<file path="src/rtl/issue_scoreboard.sv">
// Issue-stage hazard controller: per-register latency countdowns plus memory write-port occupancy.
// Optional macro ISSUE_FORWARD_EN lets a reader issue in its producer's final cycle.
module issue_scoreboard #(
   parameter int unsigned SCALAR_LAT = 2,
   parameter int unsigned VECTOR_LAT = 5,
   parameter int unsigned CNT_W      = 3
) (
   input  logic        clk,
   input  logic        rst_n,
   input  logic        id_valid,
   input  logic [3:0]  id_rd,
   input  logic [3:0]  id_rs1,
   input  logic [3:0]  id_rs2,
   input  logic        id_use_rs1,
   input  logic        id_use_rs2,
   input  logic        id_reg_write_en,
   input  logic        id_mem_write,
   input  logic        id_is_vector,
   input  logic        flush,
   output logic        id_issue,
   output logic        id_stall,
   output logic [15:0] busy_mask,
   output logic        mem_busy
);

   localparam int unsigned NREG = 16;
   localparam int unsigned RW   = 4;

   logic [CNT_W-1:0] cnt [NREG];
   logic [CNT_W-1:0] mem_cnt;
   logic [CNT_W-1:0] lat;
   logic             pend_rs1;
   logic             pend_rs2;
   logic             waw;
   logic             mem_hz;
   logic             hazard;

   assign lat = id_is_vector ? CNT_W'(VECTOR_LAT) : CNT_W'(SCALAR_LAT);

   // RAW pending test; the bypass lets a reader overlap the producer's last cycle
   always_comb begin
      pend_rs1 = 1'b0;
      pend_rs2 = 1'b0;
`ifdef ISSUE_FORWARD_EN
      pend_rs1 = cnt[id_rs1] > CNT_W'(1);
      pend_rs2 = cnt[id_rs2] > CNT_W'(1);
`else
      pend_rs1 = cnt[id_rs1] != '0;
      pend_rs2 = cnt[id_rs2] != '0;
`endif
   end

   // WAW and memory-port checks stay strict regardless of forwarding
   assign waw    = id_reg_write_en & (cnt[id_rd] != '0);
   assign mem_hz = id_mem_write & (mem_cnt != '0);
   assign hazard = (id_use_rs1 & pend_rs1) | (id_use_rs2 & pend_rs2) | waw | mem_hz;

   assign id_issue = id_valid & ~hazard & ~flush;
   assign id_stall = id_valid &  hazard & ~flush;

   always_comb begin
      busy_mask = '0;
      for (int r = 0; r < NREG; r++) busy_mask[r] = cnt[r] != '0;
   end

   assign mem_busy = mem_cnt != '0;

   // Register countdowns: a fresh load on issue overrides the decrement
   always_ff @(posedge clk or negedge rst_n) begin
      if (!rst_n) begin
         for (int r = 0; r < NREG; r++) cnt[r] <= '0;
      end else begin
         for (int r = 0; r < NREG; r++) begin
            if (id_issue && id_reg_write_en && (id_rd == RW'(r)))
               cnt[r] <= lat;
            else if (cnt[r] != '0)
               cnt[r] <= cnt[r] - CNT_W'(1);
         end
      end
   end

   // Memory write-port occupancy
   always_ff @(posedge clk or negedge rst_n) begin
      if (!rst_n)
         mem_cnt <= '0;
      else if (id_issue && id_mem_write)
         mem_cnt <= lat;
      else if (mem_cnt != '0)
         mem_cnt <= mem_cnt - CNT_W'(1);
   end

endmodule

</file>
<file path="config.mk">
export PLATFORM = asap7
export DESIGN_NAME = issue_scoreboard
export DESIGN_NICKNAME = d
export VERILOG_FILES = /design/src/rtl/issue_scoreboard.sv
export SDC_FILE = /design/constraint.sdc
export NUM_CORES = 1
export LEC_CHECK = 0
export BUFFER_PORTS_ARGS = -buffer_cell BUFx4_ASAP7_75t_R
export CELL_PAD_IN_SITES_DETAIL_PLACEMENT = 1
export CELL_PAD_IN_SITES_GLOBAL_PLACEMENT = 1
export CORE_AREA = 1 1 12.2 12.4
export CORNER = TC
export CTS_CLUSTER_SIZE = 10
export DETAILED_ROUTE_END_ITERATION = 16
export DIE_AREA = 0 0 13.2 13.4
export GPL_ROUTABILITY_DRIVEN = 0
export GPL_TIMING_DRIVEN = 0
export PLACE_DENSITY = 0.75
export SYNTH_ARGS = -nofsm -noshare
export SYNTH_HDL_FRONTEND = slang
export SYNTH_SLANG_ARGS = --single-unit
</file>
<file path="constraint.sdc">
# times in ps, capacitances in fF
create_clock -name clk -period 360 [get_ports clk]
set_input_delay 36 -clock clk [delete_from_list [all_inputs] [get_ports clk]]
set_output_delay 36 -clock clk [all_outputs]
set_load 5 [all_outputs]
</file>
==> impl_metrics.json, run 1 <==
{
  "cts_sinks": 51,
  "max_freq_ghz": 2.33,
  "grt_max_degree": 52,
  "cp-end-kind": "primary output",
  "yosysUniqueCellTypes": 33,
  "setup_slack_ps": -68.6,
  "r2r_slack_ps": -35,
  "p_per_area_mw_per_mm2": 9340,
  "wire_per_inst_um": 2.27,
  "arrival_ps": 393,
  "start_kind": "register",
  "grtUsageTotal_pct": 10.1,
  "cts_root_buf": "BUFx4",
  "hold_viol": 0,
  "slowest_stage": "DFFASRHQNx1",
  "grt_pass1_vias": 4416,
  "grt_pass1_wl_um": 2250,
  "rsz0062_at_grt": "yes",
  "chipWidth_um": 13.2,
  "finalWirelength_um": 1450,
  "regArea_um2": 19.3,
  "r2r-start": "cnt[16]$_DFFE_PN0P_",
  "fin_skew_ps": 5.64,
  "cp.depth": 10,
  "endpoint": "id_stall",
  "drive_above_1_share_pct": 35.6,
  "rows": 41,
  "violations": "negative setup slack",
  "synth.area.top_cells": "DFFASRHQNx1 (37%), OR3x1 (5.8%), OAI21x1 (5.7%)",
  "ir_worst_vdd_mv": 3.86,
  "multi_input_area_um2": 30.3,
  "crit_path_start": "cnt[8]$_DFFE_PN0P_",
  "p_leak_uw": 0.0614,
  "rr_endpoint": "cnt[24]$_DFFE_PN0P_",
  "placed_cells": 572,
  "maxCapViolCount": 0,
  "outcome": "finished with violations",
  "worst_pin_slew_ps": 136,
  "vias_per_cell": 7.09,
  "critPathMaxFanout": 10,
  "cp_data_required_time_ps": 324,
  "num_io_pins": 40,
  "synthFlopType": "DFFASRHQNx1",
  "clock_latency_ps": 61,
  "grt_overflow": 0,
  "synth-seq-area-share_pct": 36.6,
  "yosysTopAreaCell": "DFFASRHQNx1",
  "hold_class": "in -> reg",
  "first_iter_violations": 94,
  "ys_ff_latch": 51,
  "ys_async_sr_fraction_pct": 100,
  "slowest_delay_ps": 67,
  "area_growth_pct": 29.9,
  "slew_viol_final": 0,
  "start_util_pct": 42.9,
  "setup_viol": 26,
  "fp.dieH_um": 13.4,
  "htree_levels": 2,
  "path_cells": "AND3x1 -> OR3x1 -> AND4x1 -> OAI22x1 -> OA21x2 -> BUFx4f -> BUFx6f -> OR3x1 -> AND2x2 -> BUFx6f",
  "synth.top_cells.by_count": "INVx1 (62), DFFASRHQNx1 (51), OR3x1 (35), NAND2x1 (30), OAI21x1 (26)",
  "synthCells": 405,
  "antenna_left": 0,
  "cts_made_buffers": 5,
  "die_area_um2": 177,
  "cts_tree": "built",
  "route.detailed.drc": 0,
  "stdcell_count": 638,
  "drt-pass1-iter-count": 4,
  "syn_area_um2": 52.8,
  "io_buffers": 35,
  "fin_util_pct": 55.7,
  "critical_path_class": "reg -> out",
  "clockBufferDepth": 2,
  "ys.warnings.count": 1,
  "core_um2": 123,
  "via_count": 4522,
  "cp_num_buf_inv": 3,
  "final.period_utilization_pct": 119,
  "antenna_cells": 0,
  "layout.nets": 576,
  "r2r_cells": 10,
  "crit_family": "simple AND/OR/NAND/NOR gates",
  "synth_top_area_share_pct": 36.6,
  "dp_hpwl_um": 1040,
  "yosysMostFrequentCell": "INVx1",
  "fill_cells": 916,
  "period_needed_ps": 429,
  "maxSlewHeadroom_pct": 57.5,
  "syn_area_per_cell_um2": 0.130,
  "cts.clk_slew.worst_paths_ps": 30
}
==> flip-flops by register name, indices dropped and copies added, names as in the netlist <==
name     count
cnt         48
mem_cnt      3
==> cell families (layout without fill, tap and decap cells) <==
kind of cell	Yosys count	in the layout	share of synthesized area [%]
other	1	51	0.0828
AO/OA/AOI/OAI	114	114	26.8
buffers and inverters	82	183	8.36
AND/OR/NAND/NOR	157	157	28.2
flip-flops	51	51	36.6
==> power breakdown <==
part           leakage [µW]  total [µW]  internal (µW)  switching [µW]
logic                0.0529         382            175             208
registers           0.00731         156            139            17.5
clock network       0.00122         102           47.4            55.0
total                0.0614         641            361             280
==> cell usage in the layout (no fill, tap or decap), types with 5 or more instances in the layout <==
master,count
BUFx4,38
AND3x4,9
AO31x2,5
AOI211x1,6
OAI22x1,16
AND2x2,12
OA211x2,8
AND3x2,7
BUFx6f,9
BUFx2,9
OAI21x1,26
AND4x1,17
OR3x1,34
DFFASRHQNx1,51
TIEHIx1,51
AND3x1,5
OR2x2,10
NOR2x1,5
NAND2x1,29
AO21x1,25
OA21x2,19
BUFx3,57
OR5x1,16
INVx1,62
==> how the worst min path moves through the flow <==
| stage | start | to | slack, ps | cells after the start |
|---|---|---|---|---|
| finish | id_mem_write | mem_cnt[0]$_DFFE_PN0P_ | 6 | 2 |
| global route | id_mem_write | mem_cnt[0]$_DFFE_PN0P_ | 2 | 2 |
| CTS | id_mem_write | mem_cnt[0]$_DFFE_PN0P_ | 4 | 2 |
| detailed placement | rst_n | cnt[26]$_DFFE_PN0P_ | 65 | 1 |
| global placement | rst_n | cnt[26]$_DFFE_PN0P_ | 65 | 1 |
| floorplan | rst_n | cnt[0]$_DFFE_PN0P_ | 15 | 0 |
==> worst reg2reg max path: cells and delay by family, from the launching register on <==
| family | cells | stage delay, ps |
|---|---|---|
| flops | 1 | 67 |
| buf+inv | 3 | 77 |
| simple gates | 4 | 140 |
| compound gates | 3 | 93 |
==> per-layer routing <==
metal	track usage (%)	wire length, µm
M7	0	0
M6	0	0
M5	2.79	46
M4	1.60	98
M3	22.9	792
M2	21.3	512
==> cell type report <==
type,instances,share of cell area [%]
buffer,16,2.38
clock buffer,7,1.30
clock inverter,1,0.106
inverter,65,4.23
multi-input combinational,271,44.1
sequential,51,28.2
tap,82,3.48
tie,51,3.25
timing repair buffer,94,13.0
==> per-stage QoR <==
stage	area (µm²)	total power (µW)	TNS (ps)	hold WS [ps]	setup WS, ps
after floorplan	55.1	391	-3.75	14.8	-3.75
after global placement	61.0	468	-441	64.6	-53.4
after detailed placement	61.0	472	-484	65.2	-55.4
after CTS	68.3	639	-474	4.06	-65.8
after global routing	68.6	664	-872	1.50	-77.8
final	68.6	641	-592	5.81	-68.6
==> repair_timing <==
item,CTS,global route
hold buffers,1,0
pin swaps,11,6
resized for setup,33,3
setup buffers,56,2
hold endpoints to repair,17,0
setup endpoints to repair,40,46
Power figures use the tool's default switching activity.
==> inputs of run 2 (changes only) <==
==> config.mk (replaced) <==
export PLATFORM = asap7
export DESIGN_NAME = issue_scoreboard
export DESIGN_NICKNAME = d
export VERILOG_FILES = /design/src/rtl/issue_scoreboard.sv
export SDC_FILE = /design/constraint.sdc
export NUM_CORES = 1
export LEC_CHECK = 0
export BUFFER_PORTS_ARGS = -buffer_cell BUFx4_ASAP7_75t_R
export CORE_AREA = 1 1 11 11.2
export CORNER = TC
export CTS_CLUSTER_SIZE = 10
export DETAILED_ROUTE_END_ITERATION = 16
export DIE_AREA = 0 0 12 12.2
export GPL_ROUTABILITY_DRIVEN = 0
export GPL_TIMING_DRIVEN = 0
export PLACE_DENSITY = 0.76
export SYNTH_ARGS = -nofsm -noshare
export SYNTH_HDL_FRONTEND = slang
export SYNTH_SLANG_ARGS = --single-unit
==> impl_metrics.json, run 2 (synthesized netlist as in run 1, its figures left out) <==
{
  "outcome": "finished with violations",
  "violations": "negative setup slack",
  "die_area_um2": 146,
  "slew_viol_final": 0,
  "slowest_stage": "DFFASRHQNx1",
  "p_per_area_mw_per_mm2": 9010,
  "antenna_left": 0,
  "crit_family": "simple AND/OR/NAND/NOR gates",
  "grt_overflow": 0,
  "critical_path_class": "reg -> out",
  "arrival_ps": 394,
  "start_kind": "register",
  "rows": 37,
  "cts_made_buffers": 5,
  "vias_per_cell": 7.19,
  "top_regs": "cnt (48), mem_cnt (3)",
  "cp-end-kind": "primary output",
  "cts_tree": "built",
  "stdcell_count": 633,
  "num_io_pins": 40,
  "cp_num_buf_inv": 2,
  "cp_data_required_time_ps": 324,
  "max_freq_ghz": 2.32,
  "final.period_utilization_pct": 119,
  "antenna_cells": 0,
  "p_clk_share_pct": 14.0,
  "fin_hold_ws_ps": 7.64,
  "period_needed_ps": 430,
  "worst_pin_slew_ps": 133,
  "maxCapViolCount": 0,
  "ir_worst_vdd_mv": 2.91,
  "io_buffers": 35,
  "htree_levels": 2,
  "layout.nets": 580,
  "critPathMaxFanout": 2,
  "p_leak_uw": 0.0617,
  "grt_max_degree": 52,
  "fp.dieH_um": 12.2,
  "setup_slack_ps": -70.2,
  "clock_latency_ps": 59,
  "drt-pass1-iter-count": 4,
  "cts.clk_slew.worst_paths_ps": 44,
  "layout_commonest_cell": "INVx1",
  "drive_above_1_share_pct": 35.8,
  "hold_class": "in -> async",
  "route.detailed.drc": 0,
  "path_cells": "BUFx3 -> NAND2x1 -> OA211x2 -> OR5x1 -> OA211x2 -> OR3x1 -> OR3x1 -> AND2x2 -> BUFx6f",
  "mostFrequentLayoutCells": "INVx1 (62), BUFx3 (58), DFFASRHQNx1 (51), TIEHIx1 (51), OR3x1 (34)",
  "rsz0062_at_grt": "yes",
  "largest_reg_flops": 48,
  "area_growth_pct": 29.2,
  "core_um2": 99.3,
  "cts_sinks": 51,
  "grtUsageTotal_pct": 10.5,
  "placed_cells": 564,
  "p_switching_uw": 272,
  "finalWirelength_um": 1270,
  "fin_util_pct": 68.8,
  "first_iter_violations": 68,
  "comb_power_share_pct": 60.7,
  "fill_cells": 525,
  "regMostFlops": "cnt",
  "via_count": 4553,
  "fin_skew_ps": 7.14,
  "chipWidth_um": 12,
  "setup_viol": 45,
  "switching_share_pct": 44.2,
  "slowest_delay_ps": 72,
  "hold_viol": 0,
  "clockBufferDepth": 2,
  "start_util_pct": 53.2,
  "grt_pass1_wl_um": 2020,
  "dp_hpwl_um": 919,
  "grt_pass1_vias": 4289,
  "cts_root_buf": "BUFx2",
  "maxSlewHeadroom_pct": 58.5,
  "power.internal_uw": 343,
  "p_seq_share_pct": 25.2,
  "wire_per_inst_um": 2.01
}
[run 2: final timing paths]
kind,start,endpoint,slack (ps),cells after the start
min reg2reg,cnt[35]$_DFFE_PN0P_,cnt[35]$_DFFE_PN0P_,71,2
min,rst_n,cnt[24]$_DFFE_PN0P_,8,2
max reg2reg,cnt[14]$_DFFE_PN0P_,cnt[24]$_DFFE_PN0P_,-34,10
min in group clk,id_is_vector,cnt[1]$_DFFE_PN0P_,9,3
max in group asynchronous,rst_n,cnt[19]$_DFFE_PN0P_,313,2
max,cnt[14]$_DFFE_PN0P_,id_stall,-70,9
[run 2: final cells by class]
| cell class | count | area (µm²) | area share [%] |
|---|---|---|---|
| Inverter | 65 | 2.89 | 4.23 |
| Buffer | 16 | 1.78 | 2.61 |
| Clock buffer | 7 | 0.744 | 1.09 |
| Timing Repair Buffer | 97 | 9.23 | 13.5 |
| Tie cell | 51 | 2.23 | 3.27 |
| Sequential cell | 51 | 19.3 | 28.3 |
| Multi-Input combinational cell | 272 | 29.9 | 43.8 |
| Tap cell | 74 | 2.16 | 3.16 |
[run 2: routing by layer]
metal | part of all wire [%] | vias to the layer above | routed length (µm) | track usage [%]
M1 | - | 1704 | - | -
M2 | 33 | 2465 | 416 | 22.5
M3 | 53 | 322 | 673 | 23.2
M4 | 9.8 | 62 | 125 | 2.00
M5 | 4.5 | 0 | 57 | 3.20
M6 | 0 | 0 | 0 | 0
M7 | 0 | - | 0 | 0
[run 2: metrics by stage]
stage                     instance area, µm²  setup TNS (ps)  worst slack (ps)  total power, µW
after floorplan                         55.1           -3.75             -3.75              391
after global placement                  60.8            -304             -48.2              464
after detailed placement                60.8            -359             -50.2              468
after CTS                               66.9            -572             -69.4              603
after global routing                    68.3           -1183             -81.5              636
final                                   68.3            -899             -70.2              615
[run 2: power groups by stage]
stage	Combinational (µW)	Clock (µW)	Sequential, µW
CTS	360	88.2	155
finish	374	86.3	155
global route	387	91.8	157
detailed placement	293	0	175
floorplan	219	0	171
global placement	291	0	174
[run 2: what timing repair did]
item	4_1_cts	5_1_grt
resized for setup	21	14
setup buffers	52	7
hold buffers	1	1
pin swaps	8	20
endpoints found under the setup margin	38	45
gates cloned	0	2
endpoints found under the hold margin	51	1
==> inputs of run 3 (changes only) <==
==> config.mk (replaced) <==
export PLATFORM = asap7
export DESIGN_NAME = issue_scoreboard
export DESIGN_NICKNAME = d
export VERILOG_FILES = /design/src/rtl/issue_scoreboard.sv
export SDC_FILE = /design/constraint.sdc
export NUM_CORES = 1
export LEC_CHECK = 0
export ABC_AREA = 1
export BUFFER_PORTS_ARGS = -buffer_cell BUFx4_ASAP7_75t_R
export CORE_AREA = 1 1 12.3 12.5
export CORNER = TC
export CTS_CLUSTER_SIZE = 10
export DETAILED_ROUTE_END_ITERATION = 16
export DIE_AREA = 0 0 13.3 13.5
export GPL_ROUTABILITY_DRIVEN = 0
export GPL_TIMING_DRIVEN = 0
export PLACE_DENSITY = 0.77
export SYNTH_ARGS = -nofsm -noshare
export SYNTH_HDL_FRONTEND = slang
export SYNTH_SLANG_ARGS = --single-unit
==> impl_metrics.json, run 3 <==
{
  "yosysTopAreaCell": "DFFASRHQNx1",
  "synth_compound_area_share_pct": 25.4,
  "finalWirelength_um": 1440,
  "period_needed_ps": 368,
  "yosysUniqueCellTypes": 32,
  "multi_input_area_um2": 43.7,
  "max_freq_ghz": 2.71,
  "critical_path_class": "reg -> out",
  "cts_tree": "built",
  "r2r_slack_ps": -7,
  "mostFrequentLayoutCells": "INVx1 (102), NOR2x1 (78), OAI21x1 (78), DFFASRHQNx1 (51), TIEHIx1 (51)",
  "rows": 42,
  "outcome": "finished with violations",
  "cts.clk_slew.worst_paths_ps": 27,
  "critPathMaxFanout": 4,
  "num_io_pins": 40,
  "synth_fa_ha_area_share_pct": 0,
  "ys.warnings.count": 1,
  "ir_worst_vdd_mv": 5.94,
  "antenna_left": 0,
  "synth-seq-area-share_pct": 27.7,
  "grt_pass1_wl_um": 2240,
  "grt_max_degree": 52,
  "ys_ff_latch": 51,
  "htree_levels": 2,
  "cts_made_buffers": 5,
  "yosysMostFrequentCell": "INVx1",
  "chipWidth_um": 13.3,
  "drt-pass1-iter-count": 4,
  "fp.dieH_um": 13.5,
  "synthFlopType": "DFFASRHQNx1",
  "worst_pin_slew_ps": 149,
  "hold_class": "in -> async",
  "finalInstanceArea_um2": 85.5,
  "vias_per_cell": 6.39,
  "fill_cells": 626,
  "maxCapViolCount": 0,
  "synthCells": 560,
  "antenna_cells": 0,
  "die_area_um2": 180,
  "cts_root_buf": "BUFx4",
  "slew_viol_final": 0,
  "p_leak_uw": 0.0678,
  "cts_sinks": 51,
  "syn_area_um2": 69.9,
  "top_regs": "cnt (48), mem_cnt (3)",
  "first_iter_violations": 67,
  "synth.top_cells.by_count": "INVx1 (103), NOR2x1 (83), OAI21x1 (78), DFFASRHQNx1 (51), AOI21x1 (47)",
  "clockBufferDepth": 2,
  "layout_commonest_cell": "INVx1",
  "cp-end-kind": "primary output",
  "start_util_pct": 54.9,
  "stdcell_count": 789,
  "yosys.area_share.simple_pct": 34.0,
  "ys_async_sr_fraction_pct": 100,
  "wire_per_inst_um": 1.82,
  "core_um2": 127,
  "maxSlewHeadroom_pct": 53.5,
  "r2r-start": "cnt[16]$_DFFE_PN0P_",
  "r2r_cells": 15,
  "fin_hold_ws_ps": 4.01,
  "fin_skew_ps": 4.23,
  "placed_cells": 730,
  "rsz0062_at_grt": "yes",
  "synth_top_area_share_pct": 27.7,
  "via_count": 5043,
  "start_kind": "register",
  "regArea_um2": 19.3,
  "setup_viol": 16,
  "dp_hpwl_um": 1060,
  "route.detailed.drc": 0,
  "setup_slack_ps": -8.36,
  "synth.area.top_cells": "DFFASRHQNx1 (28%), OAI21x1 (13%), NOR2x1 (10%)",
  "layout.nets": 727,
  "drive_above_1_share_pct": 31.8,
  "clock_latency_ps": 59,
  "violations": "negative setup slack",
  "final.period_utilization_pct": 102,
  "arrival_ps": 332,
  "synth_comb_area_leader": "simple AND/OR/NAND/NOR gates",
  "synth-xor-area-share_pct": 1.38,
  "largest_reg_flops": 48,
  "regMostFlops": "cnt",
  "grt_overflow": 0,
  "area_growth_pct": 22.3,
  "grtUsageTotal_pct": 9.68,
  "grt_pass1_vias": 4723,
  "p_per_area_mw_per_mm2": 11200,
  "io_buffers": 36,
  "hold_viol": 0,
  "cp_data_required_time_ps": 324,
  "placed_cell_area_um2": 78.2,
  "syn_area_per_cell_um2": 0.125,
  "rr_endpoint": "cnt[37]$_DFFE_PN0P_"
}
run 3: worst max path at each step:
stage	to	cells after the start	slack, ps	from
global placement	cnt[43]$_DFFE_PN0P_	12	-34	cnt[33]$_DFFE_PN0P_
floorplan	cnt[28]$_DFFE_PN0P_	12	0.9	cnt[33]$_DFFE_PN0P_
global route	id_stall	12	-23	cnt[13]$_DFFE_PN0P_
CTS	id_stall	12	-13	cnt[13]$_DFFE_PN0P_
detailed placement	cnt[37]$_DFFE_PN0P_	12	-35	cnt[33]$_DFFE_PN0P_
finish	id_stall	11	-8	cnt[16]$_DFFE_PN0P_
run 3: logic make-up (layout without fill, tap and decap cells):
kind of cell,after synthesis,after routing
flip-flops,51,51
AND/OR/NAND/NOR,217,217
other,1,51
XOR/XNOR,6,6
AO/OA/AOI/OAI,155,155
buffers and inverters,130,225
run 3: where the power goes:
part	total [µW]	switching, µW	internal (µW)
logic	667	376	291
clock network	77.4	49.2	28.2
registers	217	37.1	180
run 3: worst max-delay path, stage by stage (launching register included):
cell and delay (ps):
DFFASRHQNx1 70, BUFx3 28, NAND2x2 17, AOI21x1 14, AOI22x1 22, NOR2x1 16
NOR2x1 13, OAI21x1 11, OAI21x1 23, NOR2x2 21, NOR2x1 15, BUFx6f 21
run 3: what timing repair did:
action,4_1_cts,5_1_grt
setup endpoints to repair,46,48
gates resized for setup,15,20
hold endpoints to repair,4,0
hold buffers,1,0
cloned,0,4
setup buffers,35,13
pin swaps,17,14
run 3: final cells by class:
type,instances,area share [%]
plain buffers,21,3.63
clock buffers,6,0.682
inverters,109,5.85
multi-input cells,378,51.2
flip-flops and latches,51,22.6
well taps,84,2.86
tie cells,51,2.61
repair buffers,89,10.6
run 3: routing by layer:
| layer | track usage (%) | wire, µm |
|---|---|---|
| M7 | 0 | 0 |
| M6 | 0 | 0 |
| M5 | 1.60 | 22 |
| M4 | 1.59 | 109 |
| M3 | 22.0 | 798 |
| M2 | 21.4 | 508 |
run 3: stage by stage:
stage	TNS [ps]	total power (µW)	utilization, %	worst slack (ps)
after floorplan	0	671	-	0.925
after global placement	-700	770	61.4	-33.9
after detailed placement	-769	777	61.4	-35.5
after CTS	-15.0	925	64.9	-13.2
after global routing	-386	996	67.1	-22.5
final	-59.2	961	67.1	-8.36
